This run uses the ASAP7 PDK with modified .lib files. The gates' delay, capacitance and power values were changed, so the results differ from those of the original ASAP7. The other PDK files (.lef, .gds, wire RC) are unchanged.

--- src/rtl/counter_sequencer.sv ---
// ---------------------------------------------------------------------------
// counter_sequencer
//
// Run/pause/step controller for an up/down display counter. Counting is
// paced by a clock-enable tick from an internal prescaler; there is no
// derived clock. A four-state FSM (IDLE/RUN/PAUSE/DONE) sequences free-run,
// single-step, load and run-to-target operation.
//
// Ports:
//   clk           system clock (only clock)
//   rst           synchronous, active-high reset
//   start_i       pulse: begin/resume counting
//   stop_i        pulse: abort to IDLE (count retained)
//   pause_i       pulse: freeze in PAUSE
//   step_i        pulse: single +/-1 step when not running
//   load_i        pulse: load load_value_i (clamped to MAX_VAL)
//   load_value_i  value for load
//   target_i      stop value for run-to-target mode
//   mode_i        0 = free-run with wrap, 1 = run-to-target
//   reverse_i     0 = count up, 1 = count down
//   count_o       current count
//   state_o       IDLE=00, RUN=01, PAUSE=10, DONE=11
//   busy_o        high while in RUN
//   done_o        one-cycle pulse on entry to DONE
//   tick_o        prescaler tick (RUN only)
// ---------------------------------------------------------------------------
module counter_sequencer #(
    parameter int WIDTH    = 8,
    parameter int TICK_DIV = 25,
    parameter int MAX_VAL  = 255
) (
    input  logic             clk,
    input  logic             rst,
    input  logic             start_i,
    input  logic             stop_i,
    input  logic             pause_i,
    input  logic             step_i,
    input  logic             load_i,
    input  logic [WIDTH-1:0] load_value_i,
    input  logic [WIDTH-1:0] target_i,
    input  logic             mode_i,
    input  logic             reverse_i,
    output logic [WIDTH-1:0] count_o,
    output logic [1:0]       state_o,
    output logic             busy_o,
    output logic             done_o,
    output logic             tick_o
);

    localparam int PW = (TICK_DIV > 1) ? $clog2(TICK_DIV) : 1;
    localparam logic [PW-1:0]    PRESC_LAST = PW'(TICK_DIV - 1);
    localparam logic [WIDTH-1:0] MAX_C      = WIDTH'(MAX_VAL);

    typedef enum logic [1:0] {
        S_IDLE  = 2'b00,
        S_RUN   = 2'b01,
        S_PAUSE = 2'b10,
        S_DONE  = 2'b11
    } state_t;

    // Single winning command per cycle after priority resolution.
    typedef enum logic [2:0] {
        CMD_NONE,
        CMD_STOP,
        CMD_LOAD,
        CMD_PAUSE,
        CMD_START,
        CMD_STEP
    } cmd_t;

    state_t           r_state, w_state_nxt;
    logic [WIDTH-1:0] r_count, w_count_nxt;
    logic [PW-1:0]    r_presc, w_presc_nxt;
    logic             r_done,  w_done_nxt;

    cmd_t             w_cmd;
    logic             w_tick;
    logic [WIDTH-1:0] w_step_val;
    logic [WIDTH-1:0] w_load_val;
    logic             w_hit;

    // Priority: stop > load > pause > start > step. The losers are dropped
    // even when the winner turns out to be ignored in the current state.
    always_comb begin
        w_cmd = CMD_NONE;
        if (stop_i)       w_cmd = CMD_STOP;
        else if (load_i)  w_cmd = CMD_LOAD;
        else if (pause_i) w_cmd = CMD_PAUSE;
        else if (start_i) w_cmd = CMD_START;
        else if (step_i)  w_cmd = CMD_STEP;
    end

    assign w_tick = (r_state == S_RUN) && (r_presc == PRESC_LAST);

    // Wrapping +/-1 inside 0..MAX_VAL.
    always_comb begin
        if (reverse_i)
            w_step_val = (r_count == '0) ? MAX_C : r_count - WIDTH'(1);
        else
            w_step_val = (r_count == MAX_C) ? '0 : r_count + WIDTH'(1);
    end

    assign w_load_val = (load_value_i > MAX_C) ? MAX_C : load_value_i;
    assign w_hit      = mode_i && (w_step_val == target_i);

    always_comb begin
        // NOTE: every next-state signal gets a default first so no path can
        // leave one unassigned, which would infer a latch.
        w_state_nxt = r_state;
        w_count_nxt = r_count;
        w_presc_nxt = '0;
        w_done_nxt  = 1'b0;

        unique case (r_state)
            S_IDLE: begin
                unique case (w_cmd)
                    CMD_START: w_state_nxt = S_RUN;
                    CMD_LOAD:  w_count_nxt = w_load_val;
                    CMD_STEP:  w_count_nxt = w_step_val;
                    default:   ;
                endcase
            end

            S_RUN: begin
                if (w_cmd == CMD_STOP) begin
                    w_state_nxt = S_IDLE;
                end else if (w_cmd == CMD_PAUSE) begin
                    // Prescaler restarts from 0 on resume; partial interval lost.
                    w_state_nxt = S_PAUSE;
                end else if (w_tick) begin
                    w_count_nxt = w_step_val;
                    if (w_hit) begin
                        w_state_nxt = S_DONE;
                        w_done_nxt  = 1'b1;
                    end
                end else begin
                    w_presc_nxt = r_presc + PW'(1);
                end
            end

            S_PAUSE: begin
                unique case (w_cmd)
                    CMD_STOP:  w_state_nxt = S_IDLE;
                    CMD_LOAD:  w_count_nxt = w_load_val;
                    CMD_START: w_state_nxt = S_RUN;
                    CMD_STEP: begin
                        w_count_nxt = w_step_val;
                        if (w_hit) begin
                            w_state_nxt = S_DONE;
                            w_done_nxt  = 1'b1;
                        end
                    end
                    default:   ;
                endcase
            end

            S_DONE: begin
                unique case (w_cmd)
                    CMD_STOP: w_state_nxt = S_IDLE;
                    CMD_LOAD: begin
                        w_count_nxt = w_load_val;
                        w_state_nxt = S_IDLE;
                    end
                    default:  ;
                endcase
            end

            default: w_state_nxt = S_IDLE;
        endcase
    end

    // NOTE: sequential state uses non-blocking assignments so all registers
    // update together from pre-edge values.
    always_ff @(posedge clk) begin
        if (rst) begin
            r_state <= S_IDLE;
            r_count <= '0;
            r_presc <= '0;
            r_done  <= 1'b0;
        end else begin
            r_state <= w_state_nxt;
            r_count <= w_count_nxt;
            r_presc <= w_presc_nxt;
            r_done  <= w_done_nxt;
        end
    end

    assign count_o = r_count;
    assign state_o = r_state;
    assign busy_o  = (r_state == S_RUN);
    assign done_o  = r_done;
    assign tick_o  = w_tick;

endmodule

--- config.mk ---
export PLATFORM = asap7
export DESIGN_NAME = counter_sequencer
export DESIGN_NICKNAME = d
export VERILOG_FILES = /design/src/rtl/counter_sequencer.sv
export SDC_FILE = /design/constraint.sdc
export NUM_CORES = 1
export LEC_CHECK = 0
export BC_NLDM_LIB_FILES = /design/modified/asap7sc7p5t_AO_RVT_FF_nldm_211120.lib /design/modified/asap7sc7p5t_INVBUF_RVT_FF_nldm_220122.lib /design/modified/asap7sc7p5t_OA_RVT_FF_nldm_211120.lib /design/modified/asap7sc7p5t_SIMPLE_RVT_FF_nldm_211120.lib /design/modified/asap7sc7p5t_SEQ_RVT_FF_nldm_220123.lib
export BUFFER_PORTS_ARGS = -buffer_cell BUFx2_ASAP7_75t_R
export CORE_MARGIN = 1
export CORE_UTILIZATION = 45
export CORNER = BC
export CTS_CLUSTER_DIAMETER = 50
export DETAILED_ROUTE_END_ITERATION = 8
export PLACE_DENSITY = 0.81
export SLEW_MARGIN = 10
export SYNTH_ARGS = -nofsm -noshare
export SYNTH_HDL_FRONTEND = slang
export SYNTH_SLANG_ARGS = --single-unit
export TNS_END_PERCENT = 20
--- constraint.sdc ---
# times in ps, capacitances in fF
create_clock -name clk -period 501 [get_ports clk]
set_clock_uncertainty 20 [all_clocks]
set_input_delay 100.2 -clock clk [delete_from_list [all_inputs] [get_ports clk]]
set_output_delay 100.2 -clock clk [all_outputs]
set_load 2 [all_outputs]
--- asap7_excerpts/config.mk ---
# From asap7/config.mk (excerpt)
# A value set with ?= is a default, which the design's own settings replace.
export DONT_USE_CELLS          = *x1p*_ASAP7* *xp*_ASAP7*
export DONT_USE_CELLS          += SDF* ICG*
export PLACE_DENSITY ?= 0.60
export MIN_ROUTING_LAYER       ?= M2
export MIN_CLK_ROUTING_LAYER   ?= M4
export MAX_ROUTING_LAYER       ?= M7
--- asap7_excerpts/tech.lef ---
# From asap7/lef/asap7_tech_1x_201209.lef (excerpt)
LAYER M1
  TYPE ROUTING ;
  DIRECTION VERTICAL ;
  PITCH 0.036 ;
  WIDTH 0.018 ;
END M1
LAYER M2
  TYPE ROUTING ;
  DIRECTION HORIZONTAL ;
  WIDTH 0.018 ;
  PITCH 0.045 0.036 ;
END M2
LAYER M3
  TYPE ROUTING ;
  DIRECTION VERTICAL ;
  PITCH 0.036 ;
  WIDTH 0.018 ;
END M3
LAYER M4
  TYPE ROUTING ;
  DIRECTION HORIZONTAL ;
  PITCH 0.048 ;
  WIDTH 0.024 ;
END M4
LAYER M5
  TYPE ROUTING ;
  DIRECTION VERTICAL ;
  PITCH 0.048 ;
  WIDTH 0.024 ;
END M5
LAYER M6
  TYPE ROUTING ;
  DIRECTION HORIZONTAL ;
  PITCH 0.064 ;
  WIDTH 0.032 ;
END M6
LAYER M7
  TYPE ROUTING ;
  DIRECTION VERTICAL ;
  PITCH 0.064 ;
  WIDTH 0.032 ;
  TYPE ROUTING ;
  DIRECTION VERTICAL ;
END M7
# From asap7/lef/asap7sc7p5t_28_R_1x_220121a.lef (excerpt)
SITE asap7sc7p5t
  CLASS CORE ;
  SIZE 0.054 BY 0.270 ;
END asap7sc7p5t
--- asap7_excerpts/setRC.tcl ---
# From asap7/setRC.tcl (excerpt)
# Resistance in kohm and capacitance in fF, per um of wire. Final timing uses extracted values instead.
set_layer_rc -layer M2 -resistance 4.62311E-02 -capacitance 1.84542E-01
set_layer_rc -layer M3 -resistance 3.63251E-02 -capacitance 1.53955E-01
set_layer_rc -layer M4 -resistance 2.03083E-02 -capacitance 1.89434E-01
set_layer_rc -layer M5 -resistance 1.93005E-02 -capacitance 1.71593E-01
set_layer_rc -layer M6 -resistance 1.18619E-02 -capacitance 1.76146E-01
set_layer_rc -layer M7 -resistance 1.25311E-02 -capacitance 1.47030E-01
set_wire_rc -signal -resistance 3.23151E-02 -capacitance 1.73323E-01
set_wire_rc -clock -resistance 5.13971E-02 -capacitance 1.44549E-01
--- asap7_excerpts/modified/cells.lib ---
/* modified .lib: these are not the original PDK's values */
/* Excerpt of the modified library that the flow read. It holds, for a selection of cell families,
   the type with the most total area after synthesis (run 1). It also covers part of the worst setup
   path after layout (run 1). Delay tables are given for some arcs of that path, cut to the rows and
   columns near its slews and loads. Further tables are examples, with their first few index points
   only. All files have the units and conditions of the first. Other cells, attributes and tables
   are omitted. */
/* /design/modified/asap7sc7p5t_AO_RVT_FF_nldm_211120.lib (modified) */
library (asap7sc7p5t_AO_RVT_FF_nldm_211120) {
  delay_model : table_lookup;
  capacitive_load_unit (1,ff);
  leakage_power_unit : "1pW";
  time_unit : "1ps";
  voltage_unit : "1V";
  nom_voltage : 0.77;
  lu_table_template (delay_template_7x7_x1) {
    variable_1 : input_net_transition;
    variable_2 : total_output_net_capacitance;
  }
  power_lut_template (power_template_7x7_x1) {
    variable_1 : input_transition_time;
    variable_2 : total_output_net_capacitance;
  }
  cell (AO21x1_ASAP7_75t_R) {
    area : 0.08748;
    leakage_power () {
      value : 95.1375;
    }
    pin (Y) {
      direction : output;
      function : "(A1 * A2) + (B)";
      timing () {
        related_pin : "A1";
        timing_sense : positive_unate;
        timing_type : combinational;
        cell_rise (delay_template_7x7_x1) {
          index_1 ("5, 10");
          index_2 ("0.72, 1.44, 2.88");
          values ( \
            "18.7044, 22.1549, 28.3354", \
            "20.0362, 23.4924, 29.6646" \
          );
        }
      }
      internal_power () {
        related_pin : "B";
        when : "(!A1 * !A2)";
        rise_power (power_template_7x7_x1) {
          index_1 ("5, 10, 20");
          index_2 ("0.72, 1.44");
          values ( \
            "0.0859485, 0.0899919", \
            "0.0818216, 0.0851488", \
            "0.0794052, 0.0824212" \
          );
        }
      }
    }
    pin (A1) {
      direction : input;
      capacitance : 0.830811;
    }
    pin (A2) {
      direction : input;
      capacitance : 0.849792;
    }
    pin (B) {
      direction : input;
      capacitance : 0.85018;
    }
  }
}
/* /design/modified/asap7sc7p5t_INVBUF_RVT_FF_nldm_220122.lib (modified) */
library (asap7sc7p5t_INVBUF_RVT_FF_nldm_211120) {
  lu_table_template (delay_template_7x7_x1) {
    variable_1 : input_net_transition;
    variable_2 : total_output_net_capacitance;
  }
  cell (BUFx2_ASAP7_75t_R) {
    area : 0.0729;
    leakage_power () {
      value : 93.0671;
    }
    pin (Y) {
      direction : output;
      function : "A";
      timing () {
        related_pin : "A";
        timing_sense : positive_unate;
        timing_type : combinational;
        cell_fall (delay_template_7x7_x1) {
          index_1 ("5, 10");
          index_2 ("1.44, 2.88");
          values ( \
            "22.9056, 26.6854", \
            "25.7064, 29.4891" \
          );
        }
      }
    }
    pin (A) {
      direction : input;
      capacitance : 0.807859;
    }
  }
  cell (INVx1_ASAP7_75t_R) {
    area : 0.04374;
    leakage_power () {
      value : 50.8813;
    }
    pin (Y) {
      direction : output;
      function : "!A";
    }
    pin (A) {
      direction : input;
      capacitance : 0.840971;
    }
  }
  cell (INVx5_ASAP7_75t_R) {
    area : 0.10206;
    pin (Y) {
      direction : output;
      function : "!A";
      timing () {
        related_pin : "A";
        timing_sense : negative_unate;
        timing_type : combinational;
        cell_fall (delay_template_7x7_x1) {
          index_1 ("80, 160, 320");
          index_2 ("5.76, 11.52, 23.04");
          values ( \
            "25.3967, 37.2527, 55.3582", \
            "31.2764, 47.1062, 71.3834", \
            "36.4923, 57.9268, 90.4036" \
          );
        }
      }
    }
    pin (A) {
      direction : input;
      capacitance : 3.97096;
    }
  }
}
/* /design/modified/asap7sc7p5t_OA_RVT_FF_nldm_211120.lib (modified) */
library (asap7sc7p5t_OA_RVT_FF_nldm_211120) {
  lu_table_template (delay_template_7x7_x1) {
    variable_1 : input_net_transition;
    variable_2 : total_output_net_capacitance;
  }
  cell (OA211x2_ASAP7_75t_R) {
    area : 0.11664;
    leakage_power () {
      value : 198.865;
    }
    pin (Y) {
      direction : output;
      function : "(A1 * B * C) + (A2 * B * C)";
      timing () {
        related_pin : "A1";
        timing_sense : positive_unate;
        timing_type : combinational;
        cell_rise (delay_template_7x7_x1) {
          index_1 ("5, 10, 20");
          index_2 ("1.44, 2.88, 5.76");
          values ( \
            "26.3282, 30.2512, 36.7303", \
            "28.259, 32.0518, 38.5621", \
            "31.9765, 35.8613, 42.3471" \
          );
        }
      }
    }
    pin (A1) {
      direction : input;
      capacitance : 0.573636;
    }
    pin (A2) {
      direction : input;
      capacitance : 0.604644;
    }
    pin (B) {
      direction : input;
      capacitance : 0.463238;
    }
    pin (C) {
      direction : input;
      capacitance : 0.474097;
    }
  }
}
/* /design/modified/asap7sc7p5t_SIMPLE_RVT_FF_nldm_211120.lib (modified) */
library (asap7sc7p5t_SIMPLE_RVT_FF_nldm_250407) {
  lu_table_template (delay_template_7x7) {
    variable_1 : input_net_transition;
    variable_2 : total_output_net_capacitance;
  }
  power_lut_template (power_template_7x7) {
    variable_1 : input_transition_time;
    variable_2 : total_output_net_capacitance;
  }
  cell (AND2x2_ASAP7_75t_R) {
    area : 0.08748;
    cell_leakage_power : 139.826;
    leakage_power () {
      value : 139.826;
    }
    pin (Y) {
      direction : output;
      function : "(A * B)";
      timing () {
        related_pin : "A";
        timing_sense : positive_unate;
        timing_type : combinational;
        cell_fall (delay_template_7x7) {
          index_1 ("40, 80, 160");
          index_2 ("1.44, 2.88");
          values ( \
            "32.6061, 35.6702", \
            "42.302, 45.6218", \
            "56.294, 59.9882" \
          );
        }
      }
    }
    pin (A) {
      direction : input;
      capacitance : 0.576838;
    }
    pin (B) {
      direction : input;
      capacitance : 0.588551;
    }
  }
  cell (NAND2x1_ASAP7_75t_R) {
    area : 0.08748;
    cell_leakage_power : 155.539;
    leakage_power () {
      value : 155.539;
    }
    pin (Y) {
      direction : output;
      function : "(!A) + (!B)";
      timing () {
        related_pin : "B";
        timing_sense : negative_unate;
        timing_type : combinational;
        cell_rise (delay_template_7x7) {
          index_1 ("20, 40, 80");
          index_2 ("2.88, 5.76, 11.52");
          values ( \
            "22.6169, 32.7741, 52.7923", \
            "29.8666, 41.7713, 61.9013", \
            "40.1963, 55.9548, 80.0001" \
          );
        }
      }
    }
    pin (A) {
      direction : input;
      capacitance : 1.38109;
    }
    pin (B) {
      direction : input;
      capacitance : 1.3831;
    }
  }
  cell (NOR2x1_ASAP7_75t_R) {
    area : 0.08748;
    cell_leakage_power : 72.0205;
    leakage_power () {
      value : 72.0205;
    }
    pin (Y) {
      direction : output;
      function : "(!A * !B)";
      timing () {
        related_pin : "A";
        timing_sense : negative_unate;
        timing_type : combinational;
        cell_rise (delay_template_7x7) {
          index_1 ("5, 10, 20");
          index_2 ("0.72, 1.44, 2.88");
          values ( \
            "10.0907, 12.9001, 18.395", \
            "11.9032, 14.8023, 20.3247", \
            "14.2383, 17.6948, 23.8311" \
          );
        }
      }
    }
    pin (A) {
      direction : input;
      capacitance : 1.31822;
    }
    pin (B) {
      direction : input;
      capacitance : 1.33607;
    }
  }
  cell (OR4x1_ASAP7_75t_R) {
    area : 0.10206;
    cell_leakage_power : 135.214;
    leakage_power () {
      value : 135.214;
    }
    pin (Y) {
      direction : output;
      function : "(A) + (B) + (C) + (D)";
      timing () {
        related_pin : "A";
        timing_sense : positive_unate;
        timing_type : combinational;
        cell_rise (delay_template_7x7) {
          index_1 ("5, 10");
          index_2 ("0.72, 1.44");
          values ( \
            "13.694, 16.5214", \
            "15.6506, 18.4814" \
          );
        }
      }
    }
    pin (A) {
      direction : input;
      capacitance : 0.919702;
    }
    pin (B) {
      direction : input;
      capacitance : 0.859103;
    }
    pin (C) {
      direction : input;
      capacitance : 0.857268;
    }
    pin (D) {
      direction : input;
      capacitance : 0.88262;
    }
  }
  cell (XNOR2x2_ASAP7_75t_R) {
    area : 0.16038;
    cell_leakage_power : 151.278;
    leakage_power () {
      value : 151.278;
    }
    pin (Y) {
      direction : output;
      function : "(A * B) + (!A * !B)";
      timing () {
        related_pin : "A";
        timing_sense : non_unate;
        timing_type : combinational;
        cell_rise (delay_template_7x7) {
          index_1 ("5, 10, 20");
          index_2 ("1.44, 2.88");
          values ( \
            "23.6382, 26.2231", \
            "24.9554, 27.5464", \
            "27.2607, 29.8484" \
          );
        }
      }
      internal_power () {
        related_pin : "B";
        rise_power (power_template_7x7) {
          index_1 ("5, 10, 20");
          index_2 ("1.44, 2.88, 5.76");
          values ( \
            "0.909695, 0.924051, 0.936234", \
            "0.901004, 0.914501, 0.92743", \
            "0.895736, 0.909503, 0.922553" \
          );
        }
      }
    }
    pin (A) {
      direction : input;
      capacitance : 0.984838;
    }
    pin (B) {
      direction : input;
      capacitance : 0.923049;
    }
  }
}
/* /design/modified/asap7sc7p5t_SEQ_RVT_FF_nldm_220123.lib (modified) */
library (asap7sc7p5t_SEQ_RVT_FF_nldm_220123) {
  lu_table_template (delay_template_7x7) {
    variable_1 : input_net_transition;
    variable_2 : total_output_net_capacitance;
  }
  power_lut_template (passive_power_template_7x1) {
    variable_1 : input_transition_time;
  }
  cell (DFFHQNx1_ASAP7_75t_R) {
    area : 0.2916;
    leakage_power () {
      value : 239.61;
    }
    pin (QN) {
      direction : output;
      function : "IQN";
      timing () {
        related_pin : "CLK";
        timing_sense : non_unate;
        timing_type : rising_edge;
        cell_rise (delay_template_7x7) {
          index_1 ("20, 40");
          index_2 ("5.76, 11.52, 23.04");
          values ( \
            "75.3149, 96.8568, 137.903", \
            "80.3219, 101.864, 142.915" \
          );
        }
      }
    }
    pin (CLK) {
      direction : input;
      capacitance : 0.615972;
      internal_power () {
        when : "(!D * !QN)";
        fall_power (passive_power_template_7x1) {
          index_1 ("5, 10, 20");
          values ( \
            "0.46716, 0.463389, 0.460033" \
          );
        }
      }
    }
    pin (D) {
      direction : input;
      capacitance : 0.733193;
    }
    ff (IQN,IQNN) {
      clocked_on : "CLK";
      next_state : "!D";
    }
  }
}
# results with the modified .lib
The excerpt's cells in the synthesized netlist (run 1)
Cells by type
  DFFHQNx1: count 16, area 4.666 um2
  XNOR2x2: count 15, area 2.406 um2
  AO21x1: count 12, area 1.050 um2
  NAND2x1: count 12, area 1.050 um2
  AND2x2: count 11, area 0.962 um2
  INVx1: count 22, area 0.962 um2
  OA211x2: count 8, area 0.933 um2
  OR4x1: count 6, area 0.612 um2
  NOR2x1: count 6, area 0.525 um2
  BUFx2: count 4, area 0.292 um2
  INVx5: count 1, area 0.102 um2
  types not in the excerpt (25): count 73, area 8.573 um2
  total: count 186, area 22.132 um2

Worst setup path after layout (run 1), arc by arc
With extracted wires. A load is pins plus wire; the timer also models wire resistance, so a delay can differ from the table's value at that load.
Start of the path
  path type: register to output
  clock arrival at the launching flip-flop: 61.0 ps
Arcs
  DFFHQNx1: arc CLK -> QN, transitions rise -> rise, input wire delay 0.0 ps, input slew 37.6 ps, fanout 8, load 10.98 fF, cell delay 98.4 ps, arrival at the output 159.4 ps
  INVx5: arc A -> Y, transitions rise -> fall, input wire delay 1.9 ps, input slew 100.5 ps, fanout 7, load 7.59 fF, cell delay 30.5 ps, arrival at the output 191.8 ps
  NAND2x1: arc B -> Y, transitions fall -> rise, input wire delay 1.3 ps, input slew 46.1 ps, fanout 7, load 8.15 fF, cell delay 52.2 ps, arrival at the output 245.3 ps
  INVx2: arc A -> Y, transitions rise -> fall, input wire delay 0.8 ps, input slew 93.1 ps, fanout 4, load 3.31 fF, cell delay 31.3 ps, arrival at the output 277.4 ps
  AND2x2: arc A -> Y, transitions fall -> fall, input wire delay 0.3 ps, input slew 44.2 ps, fanout 1, load 0.84 fF, cell delay 32.3 ps, arrival at the output 310.0 ps
  BUFx2: arc A -> Y, transitions fall -> fall, input wire delay 0.1 ps, input slew 9.1 ps, fanout 1, load 2.10 fF, cell delay 26.9 ps, arrival at the output 336.9 ps
At the end point
  data arrival time: 337.1 ps
  data required time: 380.8 ps
  slack: 43.7 ps

# results with the modified .lib
==> summary.md, run 1 <==
| Metric | Value |
|---|---|
| Status | completed |
| Top FF cell, synth | DFFHQNx1 |
| Clock sink count | 16 |
| I/O Buffers | 37 |
| # IOs | 38 |
| Synthesis-to-finish area growth | 16.7% |
| Iter 0 DRT Violations | 80 |
| Crit share post-route | 91.3% |
| Vias in the first global route | 1,655 |
| Largest fanout on the critical path | 8 |
| Largest family of logic cells by synthesized area | simple AND/OR/NAND/NOR gates |
| Compound-Gate Fraction of Synth Area | 24.1% |
| Synth cell count leaders | INVx1 (22), DFFHQNx1 (16), XNOR2x2 (15), AO21x1 (12), NAND2x1 (12) |
| Dominant cell by count in the synthesized netlist | INVx1 |
| Root Buffer | BUFx2 |
| Clk slew on worst S/H paths | 38 ps |
| Slew @ Worst Pin | 128 ps |
| Post-cts resize count | 0 |
| Setup TNS | 0 ps |
| Post-synthesis adder-cell area fraction | 0% |
| Core box area | 47.0 um^2 |
| Async S/R FF share, synth | 0% |
| Fin. Hold Viols | 0 |
| Relative slew margins | 59.9% |
| Max Transition Viols Final | 0 |
| Synth top area share | 21.1% |
| Nets | 246 |
| Htree depth | 1 |
| Num CTS Buffers | 3 |
| Yosys top cell by area | DFFHQNx1 |
| Count of non-filler cells in the finished layout | 269 |
| CP Class | reg -> out |
| Die span in x | 9.01 um |
| First-pass GRT wire length | 711 um |
| Net Count, Synth | 211 |
| Placed Cells | 266 |
| Syn. warnings | 1 |
| Setup violations, final | 0 |
| Sequential share of power | 33.5% |
| Tightest Hold Check Type | reg -> reg |
| CTS Hold Bufs | 0 |
| Syn Inst Count | 186 |
| Total wire length | 438 um |
| Critical Path AT | 337 ps |
| F_max | 2.19 GHz |
| Vias | 1,809 |
| Clock power share | 20.9% |
| Critical Path End Type | primary output |
| CTS tree | built |
| Post-synthesis sequential area ratio | 21.1% |
| Leak | 24.4 nW |
| Routed vias/inst | 6.72 |
| Unique masters post-synth | 36 |
| Maximum vdd drop | 925 uV |
| Share of layout cells above drive strength 1 | 47.5% |
| Detailed Routing Iterations Pass 1 | 2 |
| DRC | 0 |
| ANT cells | 0 |
| Worst skew pair latency | 62 ps |
| Starting Density | 47.1% |
| Total grt overflow | 0 |
| XOR/XNOR Fraction of Synth Area | 14.5% |
| Combinational share of power | 45.6% |
| Synth area leaders | DFFHQNx1 (21%), XNOR2x2 (11%), AO21x1 (4.7%) |
| Post-DP HPWL | 355 um |
| Die area | 81.2 um^2 |
| Switching share of power | 43.8% |
| Startpoint Class | register |
| Number of core rows | 25 |
| Flop2flop setup slack | 115 ps |
| Total track usage | 6.91% |
| Final min period | 457 ps |
| Clk buf depth | 2 |
| Die H | 9.01 um |
| Simple-gate portion of the synthesized area | 32.2% |
| GPL Wtd Cong | 0.523 |
| Postcts setup bufs | 0 |
| DR WL/cell | 1.63 um |
| Seq cells post-synth | 16 |
| RSZ-0062 raised after global routing | false |
| Largest net degree at the start of global routing | 14 |
| Crit path required time | 381 ps |
| Detail Route Antenna Nets | 0 |
| Synth Area per Inst | 0.119 um^2 |
| Power Density | 4350 nW/um^2 |
| Internal power | 0.0000632 W |
| Synthesized cell area | 22.1 um^2 |
| Max_cap viols | 0 |
| P_sw | 0.0000492 W |
[state kept, by name, indices dropped and copies added (netlist names)]
signal,cells
state_o,2
done_o,1
count_o,8
r_presc,5
[final timing paths]
kind | depth (start not counted) | to | startpoint
max | 5 | tick_o | state_o[0]$_SDFFE_PP0P_
max reg2reg | 6 | count_o[0]$_SDFFE_PP0P_ | state_o[0]$_SDFFE_PP0P_
min reg2reg | 2 | r_presc[2]$_SDFF_PP0_ | r_presc[2]$_SDFF_PP0_
min | 2 | r_presc[2]$_SDFF_PP0_ | r_presc[2]$_SDFF_PP0_
[stage by stage]
stage / worst slack, ps / power, W / utilization, % / hold WS [ps] / cell area [um^2]
6_report: 43.7 / 0.000112 / 54.9 / 57.3 / 25.8
3_5_place_dp: 57.1 / 0.0000900 / 54.5 / 53.9 / 25.6
4_1_cts: 44.1 / 0.000113 / 54.9 / 57.0 / 25.8
2_1_floorplan: 97.1 / 0.0000804 / - / 50.9 / 22.1
5_1_grt: 31.7 / 0.000116 / 54.9 / 61.9 / 25.8
3_3_place_gp: 59.7 / 0.0000898 / 54.5 / 52.4 / 25.6
[critical path: stages, from the launching register on]
cell and delay [ps]:
DFFHQNx1 98, INVx5 30, NAND2x1 52, INVx2 31, AND2x2 32, BUFx2 27
[cell type report]
class	instances	area (um^2)
Fill cell	286	21.2
Timing Repair Buffer	37	2.70
Clock buffer	3	0.219
Tap cell	50	1.46
Multi-Input combinational cell	139	15.7
Inverter	24	1.12
Sequential cell	16	4.67
[cells in the final DEF (no fill, tap or decap), types with 3 or more instances in the layout]
| master | count |
|---|---|
| BUFx2 | 40 |
| INVx1 | 22 |
| DFFHQNx1 | 16 |
| XNOR2x2 | 15 |
| NAND2x1 | 12 |
| AO21x1 | 12 |
| AND2x2 | 11 |
| OA21x2 | 9 |
| AND3x1 | 9 |
| OA211x2 | 8 |
| AND5x1 | 6 |
| OR2x2 | 6 |
| NOR2x1 | 6 |
| OR4x1 | 6 |
| XOR2x2 | 5 |
| OR5x1 | 4 |
| OR3x1 | 4 |
| AO32x1 | 4 |
| OAI21x1 | 3 |
| AOI21x1 | 3 |
[kinds of logic (layout without fill, tap and decap cells)]
group | Yosys count | in the layout
AND/OR/NAND/NOR | 73 | 73
AO/OA/AOI/OAI | 46 | 46
buffers and inverters | 31 | 64
XOR/XNOR | 20 | 20
flip-flops | 16 | 16
[routing by layer]
layer	vias to the layer above	share of wire, %	GRT usage [%]	wire, um
M1	729	-	-	-
M2	938	37	15.6	163
M3	111	47	13.1	207
M4	31	9.1	1.51	40
M5	0	6.2	3.54	27
M6	0	0	0	0
M7	-	0	0	0
[power by group through the flow]
stage                     sequential [W]  clock (W)  combinational, W
after floorplan                0.0000366          0         0.0000438
after global placement         0.0000388          0         0.0000510
after detailed placement       0.0000389          0         0.0000511
after CTS                      0.0000377  0.0000237         0.0000514
after global routing           0.0000380  0.0000246         0.0000535
final                          0.0000377  0.0000235         0.0000513
Power figures use the tool's default switching activity.
==> inputs of run 2 (changes only) <==
--- a/config.mk
+++ b/config.mk
@@ -8,11 +8,11 @@
 export BC_NLDM_LIB_FILES = /design/modified/asap7sc7p5t_AO_RVT_FF_nldm_211120.lib /design/modified/asap7sc7p5t_INVBUF_RVT_FF_nldm_220122.lib /design/modified/asap7sc7p5t_OA_RVT_FF_nldm_211120.lib /design/modified/asap7sc7p5t_SIMPLE_RVT_FF_nldm_211120.lib /design/modified/asap7sc7p5t_SEQ_RVT_FF_nldm_220123.lib
 export BUFFER_PORTS_ARGS = -buffer_cell BUFx2_ASAP7_75t_R
 export CORE_MARGIN = 1
-export CORE_UTILIZATION = 45
+export CORE_UTILIZATION = 50
 export CORNER = BC
 export CTS_CLUSTER_DIAMETER = 50
 export DETAILED_ROUTE_END_ITERATION = 8
-export PLACE_DENSITY = 0.81
+export PLACE_DENSITY = 0.87
 export SLEW_MARGIN = 10
 export SYNTH_ARGS = -nofsm -noshare
 export SYNTH_HDL_FRONTEND = slang
# results with the modified .lib
==> run 2 against run 1 <==
  * Global-route usage up 0.42 points
  * Total power up 0.17%
  * Sequential power about the same
  * Count of clock-buffer cells in the layout unchanged
  * First-iteration DRC count down 7.5%
  * Final cell count down 0.74%
  * Final area down 0.23%
  * Largest power group unchanged
  * Sequential share of layout area about the same
  * Utilization up 5.4 points
  * Via count up 0.44%
==> summary.md, run 2 (same netlist as run 1, synthesis figures left out) <==
| Metric | Value |
|---|---|
| Die H | 8.65 um (-4.0%) |
| Clock sink count | 16 (unchanged) |
| Total grt overflow | 0 (unchanged) |
| Max Transition Viols Final | 0 (unchanged) |
| Crit path required time | 381 ps (about the same) |
| Post-Route Utilization | 60.4% (+5.4 points) |
| # IOs | 38 (unchanged) |
| Vias | 1,817 (+0.44%) |
| Starting Density | 51.8% (+4.8 points) |
| Slew @ Worst Pin | 125 ps (-3.70 ps) |
| Total wire length | 425 um (-3.0%) |
| Count of non-filler cells in the finished layout | 267 (-0.74%) |
| RSZ-0062 raised after global routing | false |
| Vias in the first global route | 1,694 (+2.4%) |
| I/O Buffers | 37 (unchanged) |
| Commonest non-fill, non-tap cell in the layout | BUFx2 |
| Largest net degree at the start of global routing | 14 (unchanged) |
| GPL Wtd Cong | 0.498 (-4.8%) |
| Total track usage | 7.33% (+0.42 points) |
| ANT cells | 0 (unchanged) |
| Reg2reg end | count_o[0]$_SDFFE_PP0P_ |
| CP Class | reg -> out |
| Maximum vdd drop | 1050 uV (+13%) |
| Critical Path AT | 340 ps (+3 ps) |
| Detailed Routing Iterations Pass 1 | 2 (unchanged) |
| Nets | 246 (unchanged) |
| Post-DP HPWL | 351 um (-1.1%) |
| Worst-path cell chain | INVx5 -> NAND2x1 -> INVx2 -> AND2x2 -> BUFx2 |
| Number of core rows | 24 (-4.0%) |
| DRC | 0 (unchanged) |
| Die area | 74.9 um^2 (-7.8%) |
| Share of layout cells above drive strength 1 | 47.5% (unchanged) |
| Detail Route Antenna Nets | 0 (unchanged) |
| Synthesis-to-finish area growth | 16.5% |
| Startpoint Class | register |
| DR WL/cell | 1.59 um (-2.2%) |
| F_max | 2.17 GHz (-0.58%) |
| Post-cts resize count | 0 (unchanged) |
| Leak | 24.4 nW (unchanged) |
| Tightest Hold Check Type | reg -> reg |
| Crit-path leading delay family | flip-flops |
| Fin. Hold Viols | 0 (unchanged) |
| Buf/Inv on CP | 3 (unchanged) |
| Worst Hold Depth | 2 (unchanged) |
| Hold Path Origin | r_presc[2]$_SDFF_PP0_ |
| Htree depth | 1 (unchanged) |
| Setup TNS | 0 ps (unchanged) |
| Root Buffer | BUFx2 |
| Flop2flop setup slack | 121 ps (+6 ps) |
| Max reg flops | 8 (unchanged) |
| Max_cap viols | 0 (unchanged) |
| Postcts setup bufs | 0 (unchanged) |
| Commonest non-fill, non-tap cells in the layout | BUFx2 (40), INVx1 (22), DFFHQNx1 (16) |
| Setup violations, final | 0 (unchanged) |
| CTS tree | built |
| Clk slew on worst S/H paths | 38 ps (about the same) |
| Status | completed |
| Largest fanout on the critical path | 8 (unchanged) |
| Relative slew margins | 61.1% (+1.2 points) |
| Iter 0 DRT Violations | 74 (-7.5%) |
| Die span in x | 8.65 um (-4.0%) |
| Hold Path Sink | r_presc[2]$_SDFF_PP0_ |
| Critical Path End Type | primary output |
| Core box area | 42.7 um^2 (-9.2%) |
| Final min period | 460 ps (+2.68 ps) |
| Power Density | 4370 nW/um^2 (+0.40%) |
| Clk buf depth | 2 (unchanged) |
| Placed Cells | 264 (-0.75%) |
| CTS Hold Bufs | 0 (unchanged) |
| Slowest stage cell on the critical path | DFFHQNx1 |
| Worst skew pair latency | 62 ps (about the same) |
| Crit share post-route | 91.8% (+0.53 points) |
| First-pass GRT wire length | 727 um (+2.3%) |
| Routed vias/inst | 6.81 (+1.2%) |
| Largest stage delay on the critical path | 97 ps (about the same) |
| Num CTS Buffers | 3 (unchanged) |
| Reg2reg start | state_o[0]$_SDFFE_PP0P_ |
| Reg2reg path depth | 6 (unchanged) |
| Total power | 0.000113 W (+0.17%) |
[run 2: how the worst max path moves through the flow]
stage                                  startpoint                 endpoint  cells past startpoint  slack, ps
after floorplan                            stop_i  count_o[6]$_SDFFE_PP0P_                      7         97
after global placement                     stop_i  count_o[0]$_SDFFE_PP0P_                      7         61
after detailed placement                   stop_i  count_o[0]$_SDFFE_PP0P_                      7         58
after CTS                 state_o[0]$_SDFFE_PP0P_                   tick_o                      5         44
after global routing      state_o[0]$_SDFFE_PP0P_                   tick_o                      5         33
final                     state_o[0]$_SDFFE_PP0P_                   tick_o                      5         41
[run 2: per-stage QoR]
step | setup slack, ps | hold slack [ps] | instance area [um^2]
5_1_grt | 33.4 | 61.0 | 25.8
3_5_place_dp | 57.7 | 53.5 | 25.6
2_1_floorplan | 97.1 | 50.9 | 22.1
6_report | 41.0 | 57.7 | 25.8
4_1_cts | 43.8 | 56.8 | 25.8
3_3_place_gp | 60.5 | 52.5 | 25.6
[run 2: per-layer routing]
| metal | up-vias | wire length [um] | track usage, % |
|---|---|---|---|
| M6 | 0 | 0 | 0 |
| M5 | 0 | 26 | 3.76 |
| M1 | 729 | - | - |
| M3 | 118 | 195 | 13.6 |
| M2 | 940 | 165 | 16.5 |
| M4 | 30 | 38 | 1.96 |
| M7 | - | 0 | 0 |
[run 2: worst register-to-register path, delay by kind of cell, from the launching register on]
kind | cells | stage delay (ps)
simple gates | 3 | 168
flops | 1 | 95
compound gates | 2 | 49
buf+inv | 1 | 39
[run 2: cell type report]
class / instances / area (um^2)
Timing Repair Buffer: 37 / 2.70
Inverter: 24 / 1.12
Clock buffer: 3 / 0.219
Fill cell: 239 / 16.9
Multi-Input combinational cell: 139 / 15.7
Sequential cell: 16 / 4.67
Tap cell: 48 / 1.40
[run 2: where the power goes]
part	switching [W]	internal (W)	total, W	leakage, nW
clock network	0.0000174	0.00000623	0.0000236	0.140
registers	0.00000513	0.0000326	0.0000377	4.17
logic	0.0000269	0.0000244	0.0000513	20.1
==> inputs of run 3 (changes only) <==
--- a/config.mk
+++ b/config.mk
@@ -5,14 +5,15 @@
 export SDC_FILE = /design/constraint.sdc
 export NUM_CORES = 1
 export LEC_CHECK = 0
+export ABC_AREA = 1
 export BC_NLDM_LIB_FILES = /design/modified/asap7sc7p5t_AO_RVT_FF_nldm_211120.lib /design/modified/asap7sc7p5t_INVBUF_RVT_FF_nldm_220122.lib /design/modified/asap7sc7p5t_OA_RVT_FF_nldm_211120.lib /design/modified/asap7sc7p5t_SIMPLE_RVT_FF_nldm_211120.lib /design/modified/asap7sc7p5t_SEQ_RVT_FF_nldm_220123.lib
 export BUFFER_PORTS_ARGS = -buffer_cell BUFx2_ASAP7_75t_R
 export CORE_MARGIN = 1
-export CORE_UTILIZATION = 50
+export CORE_UTILIZATION = 25
 export CORNER = BC
 export CTS_CLUSTER_DIAMETER = 50
 export DETAILED_ROUTE_END_ITERATION = 8
-export PLACE_DENSITY = 0.87
+export PLACE_DENSITY = 0.57
 export SLEW_MARGIN = 10
 export SYNTH_ARGS = -nofsm -noshare
 export SYNTH_HDL_FRONTEND = slang
# results with the modified .lib
==> run 3 against run 2 <==
  * First-iteration DRC count decreased by 77%
  * Sequential cell count unchanged
  * Maximum frequency increased by 9.1%
  * Worst setup slack improved by 39 ps
  * Final cell count increased by 7.5%
  * Wire length decreased by 0.71%
  * Utilization decreased by 29 points
  * Via count decreased by 18%
  * Hold slack got worse by 26 ps
  * Synthesized cell count unchanged
  * Total power increased by 63%
  * Global-route usage decreased by 3.0 points
  * Critical path type is now reg -> reg
==> summary.md, run 3 <==
| Metric | Value |
|---|---|
| I/O Buffers | 37 (unchanged) |
| Num CTS Buffers | 3 (unchanged) |
| Filler cells | 414 (+73%) |
| GPL Wtd Cong | 0.494 (-0.68%) |
| Maximum vdd drop | 1220 uV (+17%) |
| Total track usage | 4.30% (-3.0 points) |
| Critical Path End Type | register |
| Seq cells post-synth | 16 (unchanged) |
| Die H | 11.1 um (+29%) |
| Die span in x | 11.1 um (+29%) |
| Detail Route Antenna Nets | 0 (unchanged) |
| Core box area | 80.8 um^2 (+89%) |
| GR Layer Usage M2 | 10.6% (-5.9 points) |
| Vias | 1,486 (-18%) |
| Starting Density | 25.8% (-26 points) |
| Htree depth | 1 (unchanged) |
| Yosys top cell by area | DFFHQNx1 |
| Syn Inst Count | 186 (unchanged) |
| Register area | 4.67 um^2 (unchanged) |
| Total wire length | 422 um (-0.71%) |
| Post-synthesis sequential area ratio | 22.4% (+1.3 points) |
| Worst skew pair latency | 65 ps (+2 ps) |
| Synthesis-to-finish area growth | 21.2% |
| CP Class | reg -> reg |
| Gr busiest metal | M2 |
| Root Buffer | BUFx2 |
| Dominant cell by count in the synthesized netlist | NAND2x1 |
| Post-cts resize count | 0 (unchanged) |
| Clk slew on worst S/H paths | 45 ps (+7 ps) |
| GRT M3 Usage | 7.46% (-6.1 points) |
| Clock sink count | 16 (unchanged) |
| Startpoint Class | register |
| Synth area leaders | DFFHQNx1 (22%), NAND2x1 (11%), XOR2x2 (11%) |
| Crit path required time | 529 ps (+148 ps) |
| Slew @ Worst Pin | 162 ps (+37.4 ps) |
| Top FF cell, synth | DFFHQNx1 |
| CTS tree | built |
| Unique masters post-synth | 27 (-25%) |
| Fin. Hold Viols | 0 (unchanged) |
| Max_cap viols | 0 (unchanged) |
| Net Count, Synth | 211 (unchanged) |
| Synth top area share | 22.4% (+1.3 points) |
| Synth cell count leaders | NAND2x1 (27), INVx1 (23), AO21x1 (19), DFFHQNx1 (16) |
| Largest fanout on the critical path | 16 (+8) |
| Syn. warnings | 1 (unchanged) |
| Postcts setup bufs | 0 (unchanged) |
| Share of layout cells above drive strength 1 | 38.9% (-8.6 points) |
| Tightest Hold Check Type | in -> reg |
| First-pass GRT wire length | 678 um (-6.7%) |
| Detailed Routing Iterations Pass 1 | 3 (+1) |
| M4 usage | 2.02% (+0.065 points) |
| Leak | 23.2 nW (-5.2%) |
| Largest net degree at the start of global routing | 17 (+3) |
| # IOs | 38 (unchanged) |
| Synth Area per Inst | 0.112 um^2 (-5.7%) |
| Vias in the first global route | 1,480 (-13%) |
| Async S/R FF share, synth | 0% (unchanged) |
| Commonest non-fill, non-tap cell in the layout | BUFx2 |
| CTS Hold Bufs | 0 (unchanged) |
| Iter 0 DRT Violations | 17 (-77%) |
| Routed vias/inst | 5.18 (-24%) |
| Power Density | 7260 nW/um^2 (+66%) |
| F_max | 2.37 GHz (+9.1%) |
| Setup violations, final | 0 (unchanged) |
| Clk buf depth | 2 (unchanged) |
| Max Transition Viols Final | 0 (unchanged) |
| DRC | 0 (unchanged) |
| Crit share post-route | 84.1% (-7.7 points) |
| RSZ-0062 raised after global routing | false |
| Synthesized cell area | 20.9 um^2 (-5.7%) |
| Worst slack, placed | 28.2 ps (-29.5 ps) |
| Total grt overflow | 0 (unchanged) |
| Status | completed |
| Post-DP HPWL | 355 um (+1.2%) |
| Number of core rows | 33 (+38%) |
| Multi-input logic area | 14.1 um^2 (-10%) |
| Post-Route Utilization | 31.3% (-29 points) |
| Relative slew margins | 49.4% (-12 points) |
| DR WL/cell | 1.47 um (-7.6%) |
| Nets | 247 (+0.41%) |
| Commonest non-fill, non-tap cells in the layout | BUFx2 (40), NAND2x1 (27), INVx1 (23) |
| Critical Path AT | 449 ps (+109 ps) |
| Final WS setup | 79.5 ps (+38.5 ps) |
| Hold WS | 31.4 ps (-26.2 ps) |
| Final min period | 421 ps (-38.5 ps) |
| Setup TNS | 0 ps (unchanged) |
| Flop2flop setup slack | 80 ps (-42 ps) |
| Die area | 124 um^2 (+66%) |
| ANT cells | 0 (unchanged) |
| Max reg flops | 8 (unchanged) |
==> run 3: routing by layer <==
metal | share of wire, % | up-vias | routed length, um
M3 | 41 | 61 | 174
M5 | 2.6 | 0 | 11
M6 | 0 | 0 | 0
M4 | 8.1 | 18 | 34
M1 | - | 666 | -
M7 | 0 | - | 0
M2 | 48 | 741 | 201
==> run 3: cell families (layout without fill, tap and decap cells) <==
group,count (synthesis),count (layout),synth area share (%)
AOI/OAI and AO/OA,46,46,22.8
buffers and inverters,36,71,10.3
DFF,16,16,22.4
xor gates and xnor gates,15,15,11.5
and+or+nand+nor,73,73,33.1
==> run 3: through the flow <==
step / total power, W / cell area (um^2) / instances
3_5_place_dp: 0.000153 / 24.9 / 283
3_3_place_gp: 0.000153 / 24.9 / 283
4_1_cts: 0.000186 / 25.3 / 287
2_1_floorplan: 0.000138 / 20.9 / 186
5_1_grt: 0.000192 / 25.3 / 287
6_report: 0.000184 / 25.3 / 287
==> run 3: path summary, 6_finish.rpt <==
check	startpoint	end	cells past startpoint
worst max register to register	state_o[0]$_SDFFE_PP0P_	count_o[2]$_SDFFE_PP0P_	8
worst min-delay path	rst	count_o[2]$_SDFFE_PP0P_	2
worst min register to register	r_presc[0]$_SDFF_PP0_	r_presc[0]$_SDFF_PP0_	1
worst max-delay path	state_o[0]$_SDFFE_PP0P_	count_o[2]$_SDFFE_PP0P_	8
==> run 3: layout make-up <==
type / count / area share, %
Inverter: 30 / 6.17
Sequential cell: 16 / 18.4
Clock buffer: 4 / 1.56
Multi-Input combinational cell: 134 / 55.6
Timing Repair Buffer: 37 / 10.7
Tap cell: 66 / 7.61
==> run 3: critical path, cell delays in order (launching register included) <==
cell and delay, ps:
DFFHQNx1 83, INVx2 34, OR4x1 50, AND2x4 38, INVx5 21, OAI21x1 63, AO21x1 48, AO21x1 30
AOI21x1 16
==> run 3: report_power, final <==
part	switching, W	total [W]	internal (W)
registers	0.0000122	0.0000483	0.0000362
logic	0.0000588	0.000103	0.0000437
clock network	0.0000195	0.0000328	0.0000133
total	0.0000905	0.000184	0.0000932
